==> src/rtl/flow_dep_join.sv <==
`default_nettype none
// ============================================================================
// Module      : flow_dep_join
// Description : Dependency-join stage of the batch-flow task graph. Collects
//               one done token (with file-tag) from every enabled predecessor,
//               then issues a single start token carrying all collected tags
//               to the dependent cell. Also covers order-only dependencies.
// Revision    : 1.0 - initial release
// ============================================================================
module flow_dep_join #(
    parameter int NUM_PRED    = 4,
    parameter int TAG_W       = 16,
    parameter int CNT_W       = 16,
    parameter int TIMEOUT_CYC = 1024
) (
    input  logic                      clk,
    input  logic                      rst,
    input  logic [NUM_PRED-1:0]       cfg_mask_i,
    input  logic [NUM_PRED-1:0]       done_valid_i,
    input  logic [NUM_PRED*TAG_W-1:0] done_tag_i,
    output logic [NUM_PRED-1:0]       done_ready_o,
    output logic                      start_valid_o,
    output logic [NUM_PRED*TAG_W-1:0] start_tags_o,
    input  logic                      start_ready_i,
    output logic [CNT_W-1:0]          batch_cnt_o,
    output logic                      stall_irq_o,
    output logic                      cfg_err_o
);

    localparam logic [0:0] c_COLLECT = 1'b0;
    localparam logic [0:0] c_FIRE    = 1'b1;

    logic [0:0]                state_q,    state_d;
    logic [NUM_PRED-1:0]       got_q,      got_d;
    logic [NUM_PRED-1:0]       mask_q,     mask_d;
    logic                      mask_vld_q, mask_vld_d;
    logic [NUM_PRED*TAG_W-1:0] tags_q,     tags_d;
    logic [CNT_W-1:0]          cnt_q,      cnt_d;

    logic [NUM_PRED-1:0]       w_hs;
    logic [NUM_PRED-1:0]       w_got_hs;
    logic                      w_all_in;

    // Accept tokens only while collecting, only on enabled channels not yet seen
    always_comb begin
        done_ready_o = '0;
        if (state_q == c_COLLECT) begin
            done_ready_o = mask_q & ~got_q;
        end
    end

    // Handshakes this cycle and whether they complete the join
    always_comb begin
        w_hs     = done_valid_i & done_ready_o;
        w_got_hs = got_q | w_hs;
        w_all_in = (mask_q != '0) && ((w_got_hs & mask_q) == mask_q);
    end

    // Join state machine: collect tokens, then hold start until accepted
    always_comb begin
        state_d    = state_q;
        got_d      = got_q;
        mask_d     = mask_q;
        mask_vld_d = mask_vld_q;
        tags_d     = tags_q;
        cnt_d      = cnt_q;
        case (state_q)
            c_COLLECT: begin
                // Mask is only sampled between batches so a running join
                // keeps the predecessor set it started with.
                if (got_q == '0) begin
                    mask_d     = cfg_mask_i;
                    mask_vld_d = 1'b1;
                end
                got_d = w_got_hs;
                for (int i = 0; i < NUM_PRED; i++) begin
                    if (w_hs[i]) begin
                        tags_d[i*TAG_W +: TAG_W] = done_tag_i[i*TAG_W +: TAG_W];
                    end
                end
                if (w_all_in) begin
                    state_d = c_FIRE;
                end
            end
            c_FIRE: begin
                if (start_ready_i) begin
                    got_d   = '0;
                    cnt_d   = cnt_q + CNT_W'(1);
                    state_d = c_COLLECT;
                end
            end
            default: begin
                state_d = c_COLLECT;
            end
        endcase
    end

    // Join state registers
    always_ff @(posedge clk or posedge rst) begin
        if (rst) begin
            state_q    <= c_COLLECT;
            got_q      <= '0;
            mask_q     <= '0;
            mask_vld_q <= 1'b0;
            tags_q     <= '0;
            cnt_q      <= '0;
        end else begin
            state_q    <= state_d;
            got_q      <= got_d;
            mask_q     <= mask_d;
            mask_vld_q <= mask_vld_d;
            tags_q     <= tags_d;
            cnt_q      <= cnt_d;
        end
    end

    assign start_valid_o = (state_q == c_FIRE);
    assign batch_cnt_o   = cnt_q;
    // The reset value of mask_q is not a real configuration, so the error
    // flag only reports once a mask has actually been sampled.
    assign cfg_err_o     = mask_vld_q & (mask_q == '0);

    // Disabled slots always present zero to the dependent cell
    genvar g;
    generate
        for (g = 0; g < NUM_PRED; g++) begin : g_slot
            assign start_tags_o[g*TAG_W +: TAG_W] =
                mask_q[g] ? tags_q[g*TAG_W +: TAG_W] : '0;
        end
    endgenerate

    generate
        if (TIMEOUT_CYC > 0) begin : g_stall
            localparam int c_STALL_W = (TIMEOUT_CYC > 1) ? $clog2(TIMEOUT_CYC + 1) : 1;
            localparam logic [c_STALL_W-1:0] c_TIMEOUT = c_STALL_W'(TIMEOUT_CYC);

            logic [c_STALL_W-1:0] stall_q, stall_d;
            logic                 irq_q,   irq_d;

            // Partial-join watchdog: counts idle cycles, saturates, fires once
            always_comb begin
                stall_d = stall_q;
                if ((state_q != c_COLLECT) || (got_q == '0) || (w_hs != '0)) begin
                    stall_d = '0;
                end else if (stall_q != c_TIMEOUT) begin
                    stall_d = stall_q + c_STALL_W'(1);
                end
                irq_d = (stall_d == c_TIMEOUT) && (stall_q != c_TIMEOUT);
            end

            // Watchdog registers
            always_ff @(posedge clk or posedge rst) begin
                if (rst) begin
                    stall_q <= '0;
                    irq_q   <= 1'b0;
                end else begin
                    stall_q <= stall_d;
                    irq_q   <= irq_d;
                end
            end

            assign stall_irq_o = irq_q;
        end else begin : g_no_stall
            assign stall_irq_o = 1'b0;
        end
    endgenerate

endmodule
`default_nettype wire

==> config.mk <==
export PLATFORM = asap7
export DESIGN_NAME = flow_dep_join
export DESIGN_NICKNAME = d
export VERILOG_FILES = /design/src/rtl/flow_dep_join.sv
export SDC_FILE = /design/constraint.sdc
export NUM_CORES = 1
export LEC_CHECK = 0
export ABC_AREA = 0
export BUFFER_PORTS_ARGS = -buffer_cell BUFx4_ASAP7_75t_R
export CORE_ASPECT_RATIO = 1.75
export CORE_MARGIN = 1
export CORE_UTILIZATION = 30
export CORNER = TC
export DETAILED_ROUTE_END_ITERATION = 7
export GPL_ROUTABILITY_DRIVEN = 0
export GPL_TIMING_DRIVEN = 1
export HOLD_SLACK_MARGIN = 15.0
export SYNTH_ARGS = -nofsm -noshare
export SYNTH_HDL_FRONTEND = slang
export SYNTH_SLANG_ARGS = --single-unit
==> constraint.sdc <==
# times in ps, capacitances in fF
create_clock -name clk -period 990 [get_ports clk]
set_clock_uncertainty 5 [all_clocks]
set_input_delay 99 -clock clk [delete_from_list [all_inputs] [get_ports clk]]
set_output_delay 99 -clock clk [all_outputs]
set_load 3 [all_outputs]
==> asap7_excerpts/config.mk <==
# Some lines of asap7/config.mk
# The design's config.mk overrides what is set with ?=.
export DONT_USE_CELLS          = *x1p*_ASAP7* *xp*_ASAP7*
export DONT_USE_CELLS          += SDF* ICG*
export IO_PLACER_H             ?= M4
export IO_PLACER_V             ?= M5
export MIN_ROUTING_LAYER       ?= M2
export MIN_CLK_ROUTING_LAYER   ?= M4
export MAX_ROUTING_LAYER       ?= M7
==> asap7_excerpts/tech.lef <==
# Some lines of asap7/lef/asap7_tech_1x_201209.lef
LAYER M1
  TYPE ROUTING ;
  DIRECTION VERTICAL ;
  PITCH 0.036 ;
  WIDTH 0.018 ;
END M1
LAYER M2
  TYPE ROUTING ;
  DIRECTION HORIZONTAL ;
  WIDTH 0.018 ;
  PITCH 0.045 0.036 ;
END M2
LAYER M3
  TYPE ROUTING ;
  DIRECTION VERTICAL ;
  PITCH 0.036 ;
  WIDTH 0.018 ;
END M3
LAYER M4
  TYPE ROUTING ;
  DIRECTION HORIZONTAL ;
  PITCH 0.048 ;
  WIDTH 0.024 ;
END M4
LAYER M5
  TYPE ROUTING ;
  DIRECTION VERTICAL ;
  PITCH 0.048 ;
  WIDTH 0.024 ;
END M5
LAYER M6
  TYPE ROUTING ;
  DIRECTION HORIZONTAL ;
  PITCH 0.064 ;
  WIDTH 0.032 ;
END M6
LAYER M7
  TYPE ROUTING ;
  DIRECTION VERTICAL ;
  PITCH 0.064 ;
  WIDTH 0.032 ;
  TYPE ROUTING ;
  DIRECTION VERTICAL ;
END M7
# Some lines of asap7/lef/asap7sc7p5t_28_R_1x_220121a.lef
SITE asap7sc7p5t
  CLASS CORE ;
  SIZE 0.054 BY 0.270 ;
END asap7sc7p5t
==> asap7_excerpts/setRC.tcl <==
# Some lines of asap7/setRC.tcl
# kohm/um and fF/um, for estimates until the routed wires are extracted.
set_layer_rc -layer M2 -resistance 4.62311E-02 -capacitance 1.84542E-01
set_layer_rc -layer M3 -resistance 3.63251E-02 -capacitance 1.53955E-01
set_layer_rc -layer M4 -resistance 2.03083E-02 -capacitance 1.89434E-01
set_layer_rc -layer M5 -resistance 1.93005E-02 -capacitance 1.71593E-01
set_layer_rc -layer M6 -resistance 1.18619E-02 -capacitance 1.76146E-01
set_layer_rc -layer M7 -resistance 1.25311E-02 -capacitance 1.47030E-01
set_wire_rc -signal -resistance 3.23151E-02 -capacitance 1.73323E-01
set_wire_rc -clock -resistance 5.13971E-02 -capacitance 1.44549E-01
==> asap7_excerpts/cells.lib <==
/* Parts of the Liberty data used for synthesis and timing (excerpt, values as in the source).
   Cells: for some kinds of gate, the type with the most total area after synthesis (run 1). It also
   covers part of the worst setup path after layout (run 1). Delay tables are given for some arcs of
   that path. Units and nominal conditions, the same in each file, are given once. Other cells,
   attributes and tables are omitted. */
/* asap7/lib/NLDM/asap7sc7p5t_OA_RVT_TT_nldm_211120.lib.gz */
library (asap7sc7p5t_OA_RVT_TT_nldm_211120) {
  delay_model : table_lookup;
  capacitive_load_unit (1,ff);
  leakage_power_unit : "1pW";
  time_unit : "1ps";
  voltage_unit : "1V";
  nom_temperature : 25;
  nom_voltage : 0.7;
  operating_conditions (PVT_0P7V_25C) {
    process : 1;
    temperature : 25;
    voltage : 0.7;
  }
  cell (OA21x2_ASAP7_75t_R) {
    area : 0.10206;
    leakage_power () {
      value : 177.822;
    }
    pin (Y) {
      direction : output;
      function : "(A1 * B) + (A2 * B)";
    }
    pin (A1) {
      direction : input;
      capacitance : 0.554684;
      rise_capacitance : 0.547145;
      fall_capacitance : 0.554684;
    }
    pin (A2) {
      direction : input;
      capacitance : 0.584891;
      rise_capacitance : 0.583924;
      fall_capacitance : 0.584891;
    }
    pin (B) {
      direction : input;
      capacitance : 0.572654;
      rise_capacitance : 0.572654;
      fall_capacitance : 0.565111;
    }
  }
}
/* asap7/lib/NLDM/asap7sc7p5t_SEQ_RVT_TT_nldm_220123.lib */
library (asap7sc7p5t_SEQ_RVT_TT_nldm_220123) {
  lu_table_template (delay_template_7x7) {
    variable_1 : input_net_transition;
    variable_2 : total_output_net_capacitance;
  }
  cell (DFFASRHQNx1_ASAP7_75t_R) {
    area : 0.37908;
    leakage_power () {
      value : 288.555;
    }
    pin (QN) {
      direction : output;
      function : "IQN";
      timing () {
        related_pin : "CLK";
        timing_sense : non_unate;
        timing_type : rising_edge;
        cell_rise (delay_template_7x7) {
          index_1 ("5, 10, 20, 40, 80, 160, 320");
          index_2 ("0.72, 1.44, 2.88, 5.76, 11.52, 23.04, 46.08");
          values ( \
            "51.286, 56.4726, 65.0016, 79.1087, 103.387, 149.391, 240.437", \
            "53.0107, 58.1956, 66.7304, 80.8384, 105.117, 151.12, 242.151", \
            "56.3661, 61.5683, 70.0939, 84.197, 108.496, 154.343, 245.679", \
            "61.9452, 67.1315, 75.668, 89.7751, 114.05, 160.054, 251.087", \
            "69.8395, 75.034, 83.5705, 97.6775, 121.97, 167.944, 259.157", \
            "80.5917, 85.7686, 94.3048, 108.414, 132.658, 178.637, 269.669", \
            "94.6007, 99.7828, 108.309, 122.414, 146.703, 192.672, 283.54" \
          );
        }
      }
    }
    pin (CLK) {
      direction : input;
      capacitance : 0.462899;
      rise_capacitance : 0.462899;
      fall_capacitance : 0.461096;
    }
    pin (D) {
      direction : input;
      capacitance : 0.561679;
      rise_capacitance : 0.561679;
      fall_capacitance : 0.558755;
    }
    pin (RESETN) {
      direction : input;
      capacitance : 0.73979;
      rise_capacitance : 0.73979;
      fall_capacitance : 0.737324;
    }
    pin (SETN) {
      direction : input;
      capacitance : 1.07945;
      rise_capacitance : 1.07724;
      fall_capacitance : 1.07945;
    }
    ff (IQN,IQNN) {
      clear : "!SETN";
      clocked_on : "CLK";
      next_state : "!D";
      preset : "!RESETN";
    }
  }
}
/* asap7/lib/NLDM/asap7sc7p5t_SIMPLE_RVT_TT_nldm_211120.lib.gz */
library (asap7sc7p5t_SIMPLE_RVT_TT_nldm_211120) {
  lu_table_template (delay_template_7x7_x1) {
    variable_1 : input_net_transition;
    variable_2 : total_output_net_capacitance;
  }
  cell (AND2x2_ASAP7_75t_R) {
    area : 0.08748;
    pin (Y) {
      direction : output;
      function : "(A * B)";
      timing () {
        related_pin : "B";
        timing_sense : positive_unate;
        timing_type : combinational;
        cell_rise (delay_template_7x7_x1) {
          index_1 ("5, 10, 20, 40, 80, 160, 320");
          index_2 ("1.44, 2.88, 5.76, 11.52, 23.04, 46.08, 92.16");
          values ( \
            "19.3874, 22.9997, 29.2926, 41.028, 63.9819, 109.645, 200.823", \
            "21.042, 24.6474, 30.9179, 42.684, 65.5665, 111.298, 202.421", \
            "24.0901, 27.6689, 33.958, 45.7099, 68.6626, 114.338, 205.529", \
            "29.1856, 32.8519, 39.2134, 50.9233, 73.883, 119.549, 210.757", \
            "35.9253, 39.6315, 46.0417, 57.8838, 80.9535, 126.654, 217.862", \
            "44.7857, 48.6958, 55.1477, 66.9493, 90.0904, 136.087, 227.247", \
            "55.5272, 59.9823, 66.7524, 78.5316, 101.355, 147.208, 238.648" \
          );
        }
      }
    }
    pin (A) {
      direction : input;
      capacitance : 0.483326;
      rise_capacitance : 0.483326;
      fall_capacitance : 0.470103;
    }
    pin (B) {
      direction : input;
      capacitance : 0.526322;
      rise_capacitance : 0.526025;
      fall_capacitance : 0.526322;
    }
  }
  cell (NAND2x1_ASAP7_75t_R) {
    area : 0.08748;
    leakage_power () {
      value : 91.2355;
    }
    pin (Y) {
      direction : output;
      function : "(!A) + (!B)";
    }
    pin (A) {
      direction : input;
      capacitance : 0.990183;
      rise_capacitance : 0.990183;
      fall_capacitance : 0.953971;
    }
    pin (B) {
      direction : input;
      capacitance : 0.990331;
      rise_capacitance : 0.988843;
      fall_capacitance : 0.990331;
    }
  }
  cell (NOR2x1_ASAP7_75t_R) {
    area : 0.08748;
    leakage_power () {
      value : 82.0628;
    }
    pin (Y) {
      direction : output;
      function : "(!A * !B)";
    }
    pin (A) {
      direction : input;
      capacitance : 1.00136;
      rise_capacitance : 0.963743;
      fall_capacitance : 1.00136;
    }
    pin (B) {
      direction : input;
      capacitance : 1.01718;
      rise_capacitance : 1.01718;
      fall_capacitance : 1.01471;
    }
  }
}
The excerpt's cells in the synthesized netlist (run 1)
- cells by type (cell type ; number ; total area (um2)):
    DFFASRHQNx1 ; 102 ; 38.666
    OA21x2 ; 68 ; 6.940
    NAND2x1 ; 67 ; 5.861
    NOR2x1 ; 67 ; 5.861
    AND2x2 ; 10 ; 0.875
    other types (19) ; 146 ; 12.889
    total ; 460 ; 71.092

Slew, load and delay along the final worst setup path (run 1)
With extracted wires. A load is pins plus wire; the timer also models wire resistance, so a delay can differ from the table's value at that load.
- path kind: register -> output
- clock arrival at the launching flip-flop: 67.6 ps
- arc by arc (cell type ; timing arc ; edges ; input wire delay (ps) ; input slew (ps) ; output load (fF) ; cell delay (ps) ; arrival at the output (ps)):
    DFFASRHQNx1 ; CLK to QN ; rise to rise ; 0.0 ; 30.6 ; 21.39 ; 148.2 ; 215.8
    AND4x1 ; B to Y ; rise to rise ; 1.3 ; 207.1 ; 1.53 ; 60.1 ; 277.2
    AND2x2 ; B to Y ; rise to rise ; 0.1 ; 24.9 ; 1.17 ; 24.6 ; 302.0
    BUFx4 ; A to Y ; rise to rise ; 0.1 ; 10.8 ; 3.27 ; 26.1 ; 328.2
- arrival time: 328.5 ps
- required time: 886.0 ps
- slack: 557.5 ps

==> metrics.md, run 1 <==
| Metric | Value |
|---|---|
| Yosys warning total | 1 |
| Worst-path cell chain | AND4x1, AND2x2, BUFx4 |
| Starting density of the core | 0.302 |
| DR vias | 5006 |
| Clock root cell | BUFx4 |
| Crit-path max cell delay | 148 ps |
| Total routed wirelength | 1650 um |
| Crit-path max FO | 19 |
| CP max stage cell | DFFASRHQNx1 |
| ANT nets after route | 0 |
| Clock Tree Buf Depth | 2 |
| Worst skew pair latency | about 68 ps |
| Final worst-path setup slack | 557 ps |
| Status | finished, final reports clean |
| Mean Syn Cell Area | 0.155 um2 |
| DR iter-0 viols | 114 |
| Worst R2R Start | start_valid_o |
| Dominant cells by area after synthesis | DFFASRHQNx1 (54%), OA21x2 (9.8%), NAND2x1 (8.2%) |
| Post-Place Worst Slack | 565 ps |
| Synth cell types | 24 |
| RR Endpoint | stall_irq_o |
| Core Area | 235 um2 |
| Critical path's top delay family | flip-flops |
| Post-Syn Instances | 460 |
| Vias in the first global route | 5003 |
| Maxcap violations | 0 |
| Most frequent cells in the layout | BUFx4 (170), DFFASRHQNx1 (102), TIEHIx1 (102) |
| Synth area leader | DFFASRHQNx1 |
| Grt ovf | 0 |
| Final Hold Fails | 0 |
| Cts bufs inserted | 9 |
| Post-synth top area share | 0.544 |
| Layout Nets | between 700 and 800 |
| RSZ-0062 raised after global routing | false |
| Peak VDD IR | 1.31 mV |
| Buf/Inv on CP | 1 |
| Setup Fix Bufs, Post-CTS | 0 |
| Largest net degree at the start of global routing | 68 |
| Ys flop type | DFFASRHQNx1 |
| Yosys reg bits | around 100 |
| Clk pin slew, worst setup/hold paths | 31 ps |
| Detail Placement HPWL | around 1300 um |
| Worst reg-to-reg path cell count | 6 |
| I/O pin cnt | between 150 and 200 |
| Asr flop ratio synth | 1.00 |
| Post-route DRC | 0 |
| Worst Max-Slew Pin Slew | 213 ps |
| Vias per cell | about 5.8 |
| FP Rows | 75 |
| Chip Height | 22.4 um |
| Setup TNS | 0 ps |
| CP Launch Type | flop |
| Hold Crit Class | in2async |
| Full die area | between 300 and 400 um2 |
| Final Cycle Share | 0.437 |
| Register area share after synthesis | 0.544 |
| Critical path class | reg2out |
| Worst setup EP type | output pin |
| Leakage Power | 0.0655 uW |
| Drt pass-1 iters | 4 |
| First-pass GRT wire length | 2590 um |
| Peak Freq | 2310 MHz |
| Power density over the cells | approximately 7000 nW/um2 |
| Mapped cell area | between 70 and 80 um2 |
| Die Width | 13.6 um |
| P&R area growth vs syn | 35.6% |
| Final setup fails | 0 |
| Worst relative slew slack | 0.334 |
| H-tree depth | 3 |
| Critical Path RT | approximately 890 ps |
| TritonCTS clock tree | done |
| Fin crit period | approximately 430 ps |
| Clk sinks | 102 |
| Most common cell after layout, fill and taps aside | BUFx4 |
| Antenna cells | 0 |
| Tot GR Track Use | 0.0680 |
| Post_cts resized | 0 |
| Critical Path AT | 329 ps |
| IO buf count | 161 |
| Drt wl/cell | 1.90 um |
| Slew Viols, Final | 0 |
| Hold buffer count at cts | 0 |
| Share of post-route cells with drive strength above 1 | 0.394 |
| Setup slack, reg-to-reg | 563 ps |
==> stage by stage <==
stage,power [uW],instances,util,hold slack [ps],instance area (um2)
after global routing,694,866,0.410,39.3,96.4
final,668,866,0.410,46.5,96.4
after floorplan,481,561,-,58.5,75.5
after detailed placement,608,850,0.403,61.2,94.8
after global placement,606,850,0.403,61.3,94.8
after CTS,674,866,0.410,47.0,96.4
==> worst reg2reg max path, delay by kind of cell (launching register included) <==
kind / cells / stage delay [ps]
and+or+nand+nor: 4 / 186
buffers and inverters: 2 / 116
DFF: 1 / 102
==> cells by family (layout without fill, tap and decap cells) <==
| family | Yosys count | after routing | share of synthesized area |
|---|---|---|---|
| AOI/OAI and AO/OA | 87 | 87 | 0.127 |
| xor gates and xnor gates | 18 | 18 | 0.0408 |
| buffers and inverters | 64 | 219 | 0.0507 |
| DFF | 102 | 102 | 0.544 |
| other | 1 | 102 | 0.000615 |
| and+or+nand+nor | 188 | 188 | 0.237 |
==> metal layers <==
| metal | vias up | global-route usage | routed length (um) |
|---|---|---|---|
| M1 | 1872 | - | - |
| M2 | 2752 | 0.128 | 537 |
| M3 | 272 | 0.143 | 869 |
| M4 | 110 | 0.0238 | 117 |
| M5 | 0 | 0.0375 | 122 |
| M6 | 0 | 0 | 0 |
| M7 | - | 0 | 0 |
==> registers in the layout, summed over array words and instances (netlist names) <==
name,flops
start_valid_o,1
got_q,4
mask_q,4
g_stall.stall_q,11
tags_q,64
stall_irq_o,1
mask_vld_q,1
batch_cnt_o,16
==> cell usage after synthesis, types with 2 or more instances <==
master / instances
OR2x2: 3
OR5x1: 3
AND3x1: 12
AO21x1: 6
INVx1: 37
BUFx2: 26
DFFASRHQNx1: 102
XNOR2x2: 13
OA21x2: 68
NOR2x1: 67
AND4x1: 6
OAI21x1: 10
XOR2x2: 4
AOI21x1: 2
NAND2x1: 67
OR3x1: 8
AND2x2: 10
OR4x1: 10
==> worst max-delay path by stage <==
| stage | start | end | depth (start not counted) |
|---|---|---|---|
| floorplan | rst | batch_cnt_o[0] | 1 |
| global placement | start_valid_o | stall_irq_o | 6 |
| detailed placement | start_valid_o | stall_irq_o | 6 |
| CTS | mask_q[0] | cfg_err_o | 3 |
| global route | mask_q[0] | cfg_err_o | 3 |
| finish | mask_q[0] | cfg_err_o | 3 |
==> power breakdown <==
group | switching, uW | internal (uW) | leakage [uW]
sequential | 64.6 | 187 | 0.0187
clock | 41.7 | 24.1 | 0.00191
combinational | 159 | 191 | 0.0448
==> cell type report <==
cell class / instances / area, um2
tap: 150 / 4.37
multi-input combinational: 293 / 28.8
inverter: 37 / 1.65
clock buffer: 12 / 1.24
clock inverter: 4 / 0.379
tie: 102 / 4.46
fill: 1169 / 139
timing repair buffer: 166 / 16.9
sequential: 102 / 38.7
Power figures use the tool's default switching activity.
==> run 2: changes to the inputs <==
Settings changed: ABC_AREA 0 to 1.
Clock period 990 ps to 410 ps, I/O delays scaled along.
==> run 2 against run 1 <==
Against the previous run: non-clock buffer count increased by 148; critical path depth rose by 2; sequential power is 120% higher; power grew 130%; largest cell class unchanged.
==> metrics.md, run 2 <==
| Metric | Value |
|---|---|
| Status | finished, final reports clean (unchanged) |
| Worst relative slew slack | 0.403 (was 0.334) |
| Final Hold Fails | 0 (unchanged) |
| Vias per cell | 5.39 (was 5.78) |
| Final Cycle Share | 0.845 |
| Post-synth top area share | 0.522 (was 0.544) |
| Drt pass-1 iters | 3 (was 4) |
| Simple-gate share of the synthesized area | 0.276 (was 0.237) |
| Highest Signal Layer | M5 (unchanged) |
| Maxcap violations | 0 (unchanged) |
| Register area share after synthesis | 0.522 (was 0.544) |
| Antenna cells | 0 (unchanged) |
| Tot GR Track Use | 0.0701 (was 0.0680) |
| P&R area growth vs syn | 48.8% (was 35.6%) |
| Yosys reg bits | 102 (unchanged) |
| Dpl cells | 890 (was 850) |
| Worst skew pair latency | 69 ps (was 68 ps) |
| Layout Nets | 967 (was 786) |
| Mean Syn Cell Area | 0.151 um2 (was 0.155 um2) |
| First-pass GRT wire length | 2770 um (was 2590 um) |
| Crit-path max cell delay | 67 ps (was 148 ps) |
| Die Width | 13.9 um (was 13.6 um) |
| Leakage Power | 0.0801 uW (was 0.0655 uW) |
| I/O pin cnt | 162 (unchanged) |
| Worst R2R Start | start_valid_o (unchanged) |
| Total power | 1550 uW (was 668 uW) |
| Crit-path max FO | 18 (was 19) |
| Most frequent cells in the layout | BUFx4 (170), NOR2x1 (144), BUFx2 (144) (was BUFx4 (170), DFFASRHQNx1 (102), TIEHIx1 (102)) |
| Dominant cells by area after synthesis | DFFASRHQNx1 (52%), NOR2x1 (17%), AO21x1 (8.0%) (was DFFASRHQNx1 (54%), OA21x2 (9.8%), NAND2x1 (8.2%)) |
| Clock Tree Buf Depth | 2 (unchanged) |
| DRT M2 WL | 622 um (was 537 um) |
| Synth area leader | DFFASRHQNx1 (unchanged) |
| Critical Path RT | 364 ps (was 886 ps) |
| Ys flop type | DFFASRHQNx1 (unchanged) |
| Post-synthesis compound-gate area fraction | 0.110 (was 0.127) |
| Cts bufs inserted | 9 (unchanged) |
| Mapped cell area | 74.1 um2 (was 71.1 um2) |
| Fin crit period | about 350 ps |
| Chip Height | 22.8 um (was 22.4 um) |
| Full die area | 316 um2 (was 305 um2) |
| Detail Placement HPWL | 1240 um (was 1260 um) |
| Largest register FFs | 64 (unchanged) |
| Largest net degree at the start of global routing | 50 (was 68) |
| Grt ovf | 0 (unchanged) |
| Post-Syn Instances | 490 (was 460) |
| Most common cell in the netlist | NOR2x1 (was DFFASRHQNx1) |
| Core Area | 243 um2 (was 235 um2) |
| Worst setup EP type | output pin (unchanged) |
| Synth cell count leaders | NOR2x1 (144), DFFASRHQNx1 (102), AO21x1 (68), INVx1 (40), NAND2x1 (18) (was DFFASRHQNx1 (102), OA21x2 (68), NAND2x1 (67), NOR2x1 (67), INVx1 (37)) |
| Critical path class | reg2out (unchanged) |
| Final cell count without fillers | 1049 (was 866) |
| Critical Path AT | 301 ps (was 329 ps) |
| Power density over the cells | 14100 nW/um2 (was 6930 nW/um2) |
| Hold wc startpoint | done_tag_i[35] |
| Total routed wirelength | 1720 um (was 1650 um) |
| Post_cts resized | 0 (unchanged) |
| M4 WL post-DR | 129 um (was 117 um) |
| Worst-path cell chain | BUFx3, INVx1, OR4x1, NOR2x1, BUFx4 (was AND4x1, AND2x2, BUFx4) |
| Share of post-route cells with drive strength above 1 | 0.428 (was 0.394) |
| Setup Fix Bufs, Post-CTS | 0 (unchanged) |
| Xor and xnor fraction of the mapped netlist area | 0.0325 (was 0.0408) |
| Starting density of the core | 0.305 (was 0.302) |
| Slew Viols, Final | 0 (unchanged) |
| Largest register by flop count | tags_q (unchanged) |
| IO buf count | 161 (unchanged) |
| Hold Crit Class | in2reg (was in2async) |
| CP max stage cell | DFFASRHQNx1 (unchanged) |
| FP Rows | 76 (was 75) |
| DR vias | 5650 (was 5006) |
| Asr flop ratio synth | 1.00 (unchanged) |
| Post-route DRC | 0 (unchanged) |
| Post-synthesis adder-cell area fraction | 0 (unchanged) |
| M3 WL | 868 um (was 869 um) |
| # fillers | 1265 (was 1169) |
| Peak VDD IR | 2.97 mV (was 1.31 mV) |
| H-tree depth | 3 (unchanged) |
| Clk sinks | 102 (unchanged) |
| Worst Setup SP | mask_q[2] (was mask_q[0]) |
| CP Launch Type | flop (unchanged) |
| Most common cell after layout, fill and taps aside | BUFx4 (unchanged) |
| DR iter-0 viols | 106 (was 114) |
| RSZ-0062 raised after global routing | false (unchanged) |
| Drt wl/cell | 1.64 um (was 1.90 um) |
| Final setup fails | 0 (unchanged) |
| Yosys warning total | 1 (unchanged) |
| Worst Max-Slew Pin Slew | 191 ps (was 213 ps) |
| Clock root cell | BUFx4 (unchanged) |
| Peak Freq | approximately 2900 MHz |
| Clk pin slew, worst setup/hold paths | 30 ps (was 31 ps) |
| Setup TNS | 0 ps (unchanged) |
| TritonCTS clock tree | done (unchanged) |
| Worst hold margin | 23.4 ps (was 46.5 ps) |
| ANT nets after route | 0 (unchanged) |
| Sequential Area | 38.7 um2 (unchanged) |
| Multi-input gate area | 31.0 um2 (was 28.8 um2) |
| Vias in the first global route | 5840 (was 5003) |
| Synth cell types | 31 (was 24) |
| Hold buffer count at cts | 142 (was 0) |
| Main combinational cell family by area after synthesis | simple AND/OR/NAND/NOR gates (unchanged) |
[run 2: cell types whose count changed in the layout (fill, tap and decap cells not counted), moves of 6 or more]
cell,change
AO21x1,+62
BUFx2,+142
NAND2x1,-49
NAND3x1,+6
NOR2x1,+77
OA21x2,-59
OAI21x1,-6
OR3x1,-6
OR4x1,-8
XNOR2x2,-13
XOR2x2,+11
[run 2: per-layer routing]
| layer | track usage | up-vias |
|---|---|---|
| M7 | 0 | - |
| M6 | 0 | 0 |
| M5 | 0.0320 | 0 |
| M4 | 0.0296 | 103 |
| M3 | 0.148 | 250 |
| M2 | 0.135 | 3064 |
| M1 | - | 2233 |
[run 2: area by class of cell]
| class | count | share of cell area |
|---|---|---|
| repair buffers | 314 | 0.252 |
| multi-input cells | 319 | 0.281 |
| tie cells | 102 | 0.0405 |
| clock inverters | 3 | 0.00265 |
| inverters | 44 | 0.0183 |
| well taps | 152 | 0.0402 |
| flip-flops and latches | 102 | 0.351 |
| clock buffers | 13 | 0.0143 |
[run 2: cells by family after synthesis]
group           Yosys count
flops                   102
buf+inv                  68
compound gates           88
other cells               1
simple gates            216
xor+xnor                 15
[run 2: worst max-delay path, delay by kind of cell, from the launching register on]
family,cells,cell delay [ps]
flops,1,67
buf+inv,3,100
simple gates,2,64
[run 2: worst paths after layout]
kind,end,slack (ps),cells past startpoint
worst min-delay path,tags_q[35],23,4
worst max register to register,stall_irq_o,71,6
max in group asynchronous,tags_q[36],247,5
min in group asynchronous,tags_q[2],27,4
worst max-delay path,cfg_err_o,63,5
worst min register to register,mask_vld_q,52,1
[run 2: power by group]
part	total (uW)	leakage, uW	internal (uW)	switching [uW]
registers	546	0.0173	437	109
clock network	178	0.00235	74.9	103
logic	830	0.0604	413	416
total	1550	0.0801	925	629
[run 2: metrics by stage]
step | cell area (um2) | util | setup slack (ps)
floorplan | 78.5 | - | 93.0
global placement | 97.9 | 0.404 | 73.1
detailed placement | 97.9 | 0.404 | 71.1
CTS | 110 | 0.454 | 53.8
global route | 110 | 0.454 | 42.7
finish | 110 | 0.454 | 63.4
==> run 3: changes to the inputs <==
Clock period 410 ps to 330 ps, I/O delays scaled along.
==> run 3 against run 2 <==
Against the previous run: sequential cell count unchanged; sequential power increased by 23%; clock power increased by 17%; hold slack got worse by 2.7 ps; count of clock-buffer cells in the layout decreased by 1; design area increased by 5.2%; power increased by 35%; non-clock buffer count increased by 74; die area unchanged; cell count increased by 7.1%; combinational power increased by 46%; sequential share of layout area decreased by 1.7 points; largest cell class unchanged; largest power group unchanged; highest routed layer unchanged.
==> metrics.md, run 3 (synthesized netlist as in run 2, its figures left out) <==
| Metric | Value |
|---|---|
| Chip Height | 22.8 um (unchanged) |
| Worst setup EP type | output pin (unchanged) |
| Largest register by flop count | tags_q (unchanged) |
| DR vias | 5886 (was 5650) |
| CP Depth | 4 (was 5) |
| RSZ-0062 raised after global routing | false (unchanged) |
| Power density over the cells | 18100 nW/um2 (was 14100 nW/um2) |
| Final setup fails | 0 (unchanged) |
| Leakage Power | 0.0864 uW (was 0.0801 uW) |
| Multi-input gate area | 31.0 um2 (unchanged) |
| Maxcap violations | 0 (unchanged) |
| Vias in the first global route | 5949 (was 5840) |
| Layout Nets | 1041 (was 967) |
| Share of post-route cells with drive strength above 1 | 0.472 (was 0.428) |
| Vias per cell | 5.24 (was 5.39) |
| Most frequent cells in the layout | BUFx2 (212), BUFx4 (170), NOR2x1 (144) (was BUFx4 (170), NOR2x1 (144), BUFx2 (144)) |
| Most common cell after layout, fill and taps aside | BUFx2 (was BUFx4) |
| Grt ovf | 0 (unchanged) |
| Highest Signal Layer | M5 (unchanged) |
| Crit-path max cell delay | 68 ps (was 67 ps) |
| Hold Crit Class | in2reg (unchanged) |
| IO buf count | 161 (unchanged) |
| I/O pin cnt | 162 (unchanged) |
| Drt wl/cell | 1.55 um (was 1.64 um) |
| Starting density of the core | 0.305 (unchanged) |
| FP Rows | 76 (unchanged) |
| Cts bufs inserted | 9 (unchanged) |
| P&R area growth vs syn | 56.6% (was 48.8%) |
| DR iter-0 viols | 147 (was 106) |
| Final Hold Fails | 0 (unchanged) |
| ANT nets after route | 0 (unchanged) |
| Post-route DRC | 0 (unchanged) |
| Clock root cell | BUFx4 (unchanged) |
| Total routed wirelength | 1740 um (was 1720 um) |
| Tot GR Track Use | 0.0703 (was 0.0701) |
| Worst relative slew slack | 0.583 (was 0.403) |
| M3 WL | 903 um (was 868 um) |
| Fin crit period | 300 ps |
| Crit-path max FO | 16 (was 18) |
| Worst hold margin | 20.8 ps (was 23.4 ps) |
| Dpl cells | 894 (was 890) |
| Core Area | 243 um2 (unchanged) |
| Final cell count without fillers | 1123 (was 1049) |
| M4 WL post-DR | 138 um (was 129 um) |
| First-pass GRT wire length | 2800 um (was 2770 um) |
| TritonCTS clock tree | done (unchanged) |
| Worst reg-to-reg path cell count | 7 (was 6) |
| Clk pin slew, worst setup/hold paths | 30 ps (about the same) |
| Critical path class | reg2out (unchanged) |
| Drt pass-1 iters | 4 (was 3) |
| Post-Place Worst Slack | 47.9 ps (was 71.1 ps) |
| Final worst-path setup slack | 29.7 ps (was 63.4 ps) |
| Sequential Area | 38.7 um2 (unchanged) |
| Status | finished, final reports clean (unchanged) |
| Clock Tree Buf Depth | 2 (unchanged) |
| Worst-path cell chain | BUFx10, BUFx3, NOR2x1, BUFx4 (was BUFx3, INVx1, OR4x1, NOR2x1, BUFx4) |
| Die Width | 13.9 um (unchanged) |
| Clk sinks | 102 (unchanged) |
| CP Launch Type | flop (unchanged) |
| Largest net degree at the start of global routing | 44 (was 50) |
| H-tree depth | 3 (unchanged) |
| Detail Placement HPWL | 1270 um (was 1240 um) |
| Setup TNS | 0 ps (unchanged) |
| Peak VDD IR | 3.97 mV (was 2.97 mV) |
| Worst skew pair latency | 69 ps (about the same) |
| Critical Path AT | 262 ps (was 301 ps) |
| # fillers | 1287 (was 1265) |
| Hold path cells | 5 (was 4) |
| Buf/Inv on CP | 3 (unchanged) |
| Antenna cells | 0 (unchanged) |
| Critical Path RT | 292 ps (was 364 ps) |
| Critical path's top delay family | buffers and inverters (unchanged) |
| DRT M2 WL | 601 um (was 622 um) |
| Worst Max-Slew Pin Slew | 134 ps (was 191 ps) |
| Full die area | 316 um2 (unchanged) |
| Largest register FFs | 64 (unchanged) |
| Slew Viols, Final | 0 (unchanged) |
| Final Cycle Share | 0.910 |
| Peak Freq | 3330 MHz |
| CP max stage cell | DFFASRHQNx1 (unchanged) |
## run 3: cell types whose count changed in the layout (fill, tap and decap cells not counted), sizes merged
cell  previous run  this run
INV             47        48
BUF            327       400
## run 3: area by class of cell
class | instances | share of cell area
clock buffer | 12 | 0.0121
clock inverter | 4 | 0.00289
inverter | 44 | 0.0173
multi-input combinational | 319 | 0.267
sequential | 102 | 0.333
tap | 152 | 0.0382
tie | 102 | 0.0385
timing repair buffer | 388 | 0.290
## run 3: per-stage QoR
step	util	total power, uW	cell area (um2)
after floorplan	-	1410	78.5
after global placement	0.406	1700	98.6
after detailed placement	0.406	1710	98.6
after CTS	0.469	2080	114
after global routing	0.478	2180	116
final	0.478	2090	116
## run 3: what timing repair did
| action | 4_1_cts | 5_1_grt |
|---|---|---|
| hold endpoints to repair | 111 | 49 |
| setup endpoints to repair | 1 | 1 |
| resized for setup | 3 | 1 |
| setup buffers | 0 | 2 |
| hold buffers | 183 | 28 |
## run 3: final timing paths
kind                               start          endpoint  slack (ps)
max                            mask_q[3]  start_tags_o[59]          30
min                        start_ready_i     start_valid_o          21
max reg2reg                start_valid_o         tags_q[1]          36
min reg2reg                   mask_vld_q        mask_vld_q          52
max in group asynchronous            rst        tags_q[31]         196
min in group asynchronous            rst        tags_q[28]          28
## run 3: worst reg2reg max path, stage by stage (launching register included)
cell and delay, ps:
DFFASRHQNx1 63, BUFx3 32, AND3x4 32, AND2x4 22, BUFx3 46, NOR2x1 44
AO21x1 26, BUFx2 20
## run 3: routing by layer
layer	global-route usage	vias up
M1	-	2381
M2	0.131	3146
M3	0.153	254
M4	0.0286	105
M5	0.0305	0
M6	0	0
M7	0	-
## run 3: report_power, final
| part | switching [uW] | internal, uW | total (uW) |
|---|---|---|---|
| Combinational | 564 | 650 | 1210 |
| Clock | 125 | 83.5 | 209 |
| Sequential | 130 | 543 | 673 |
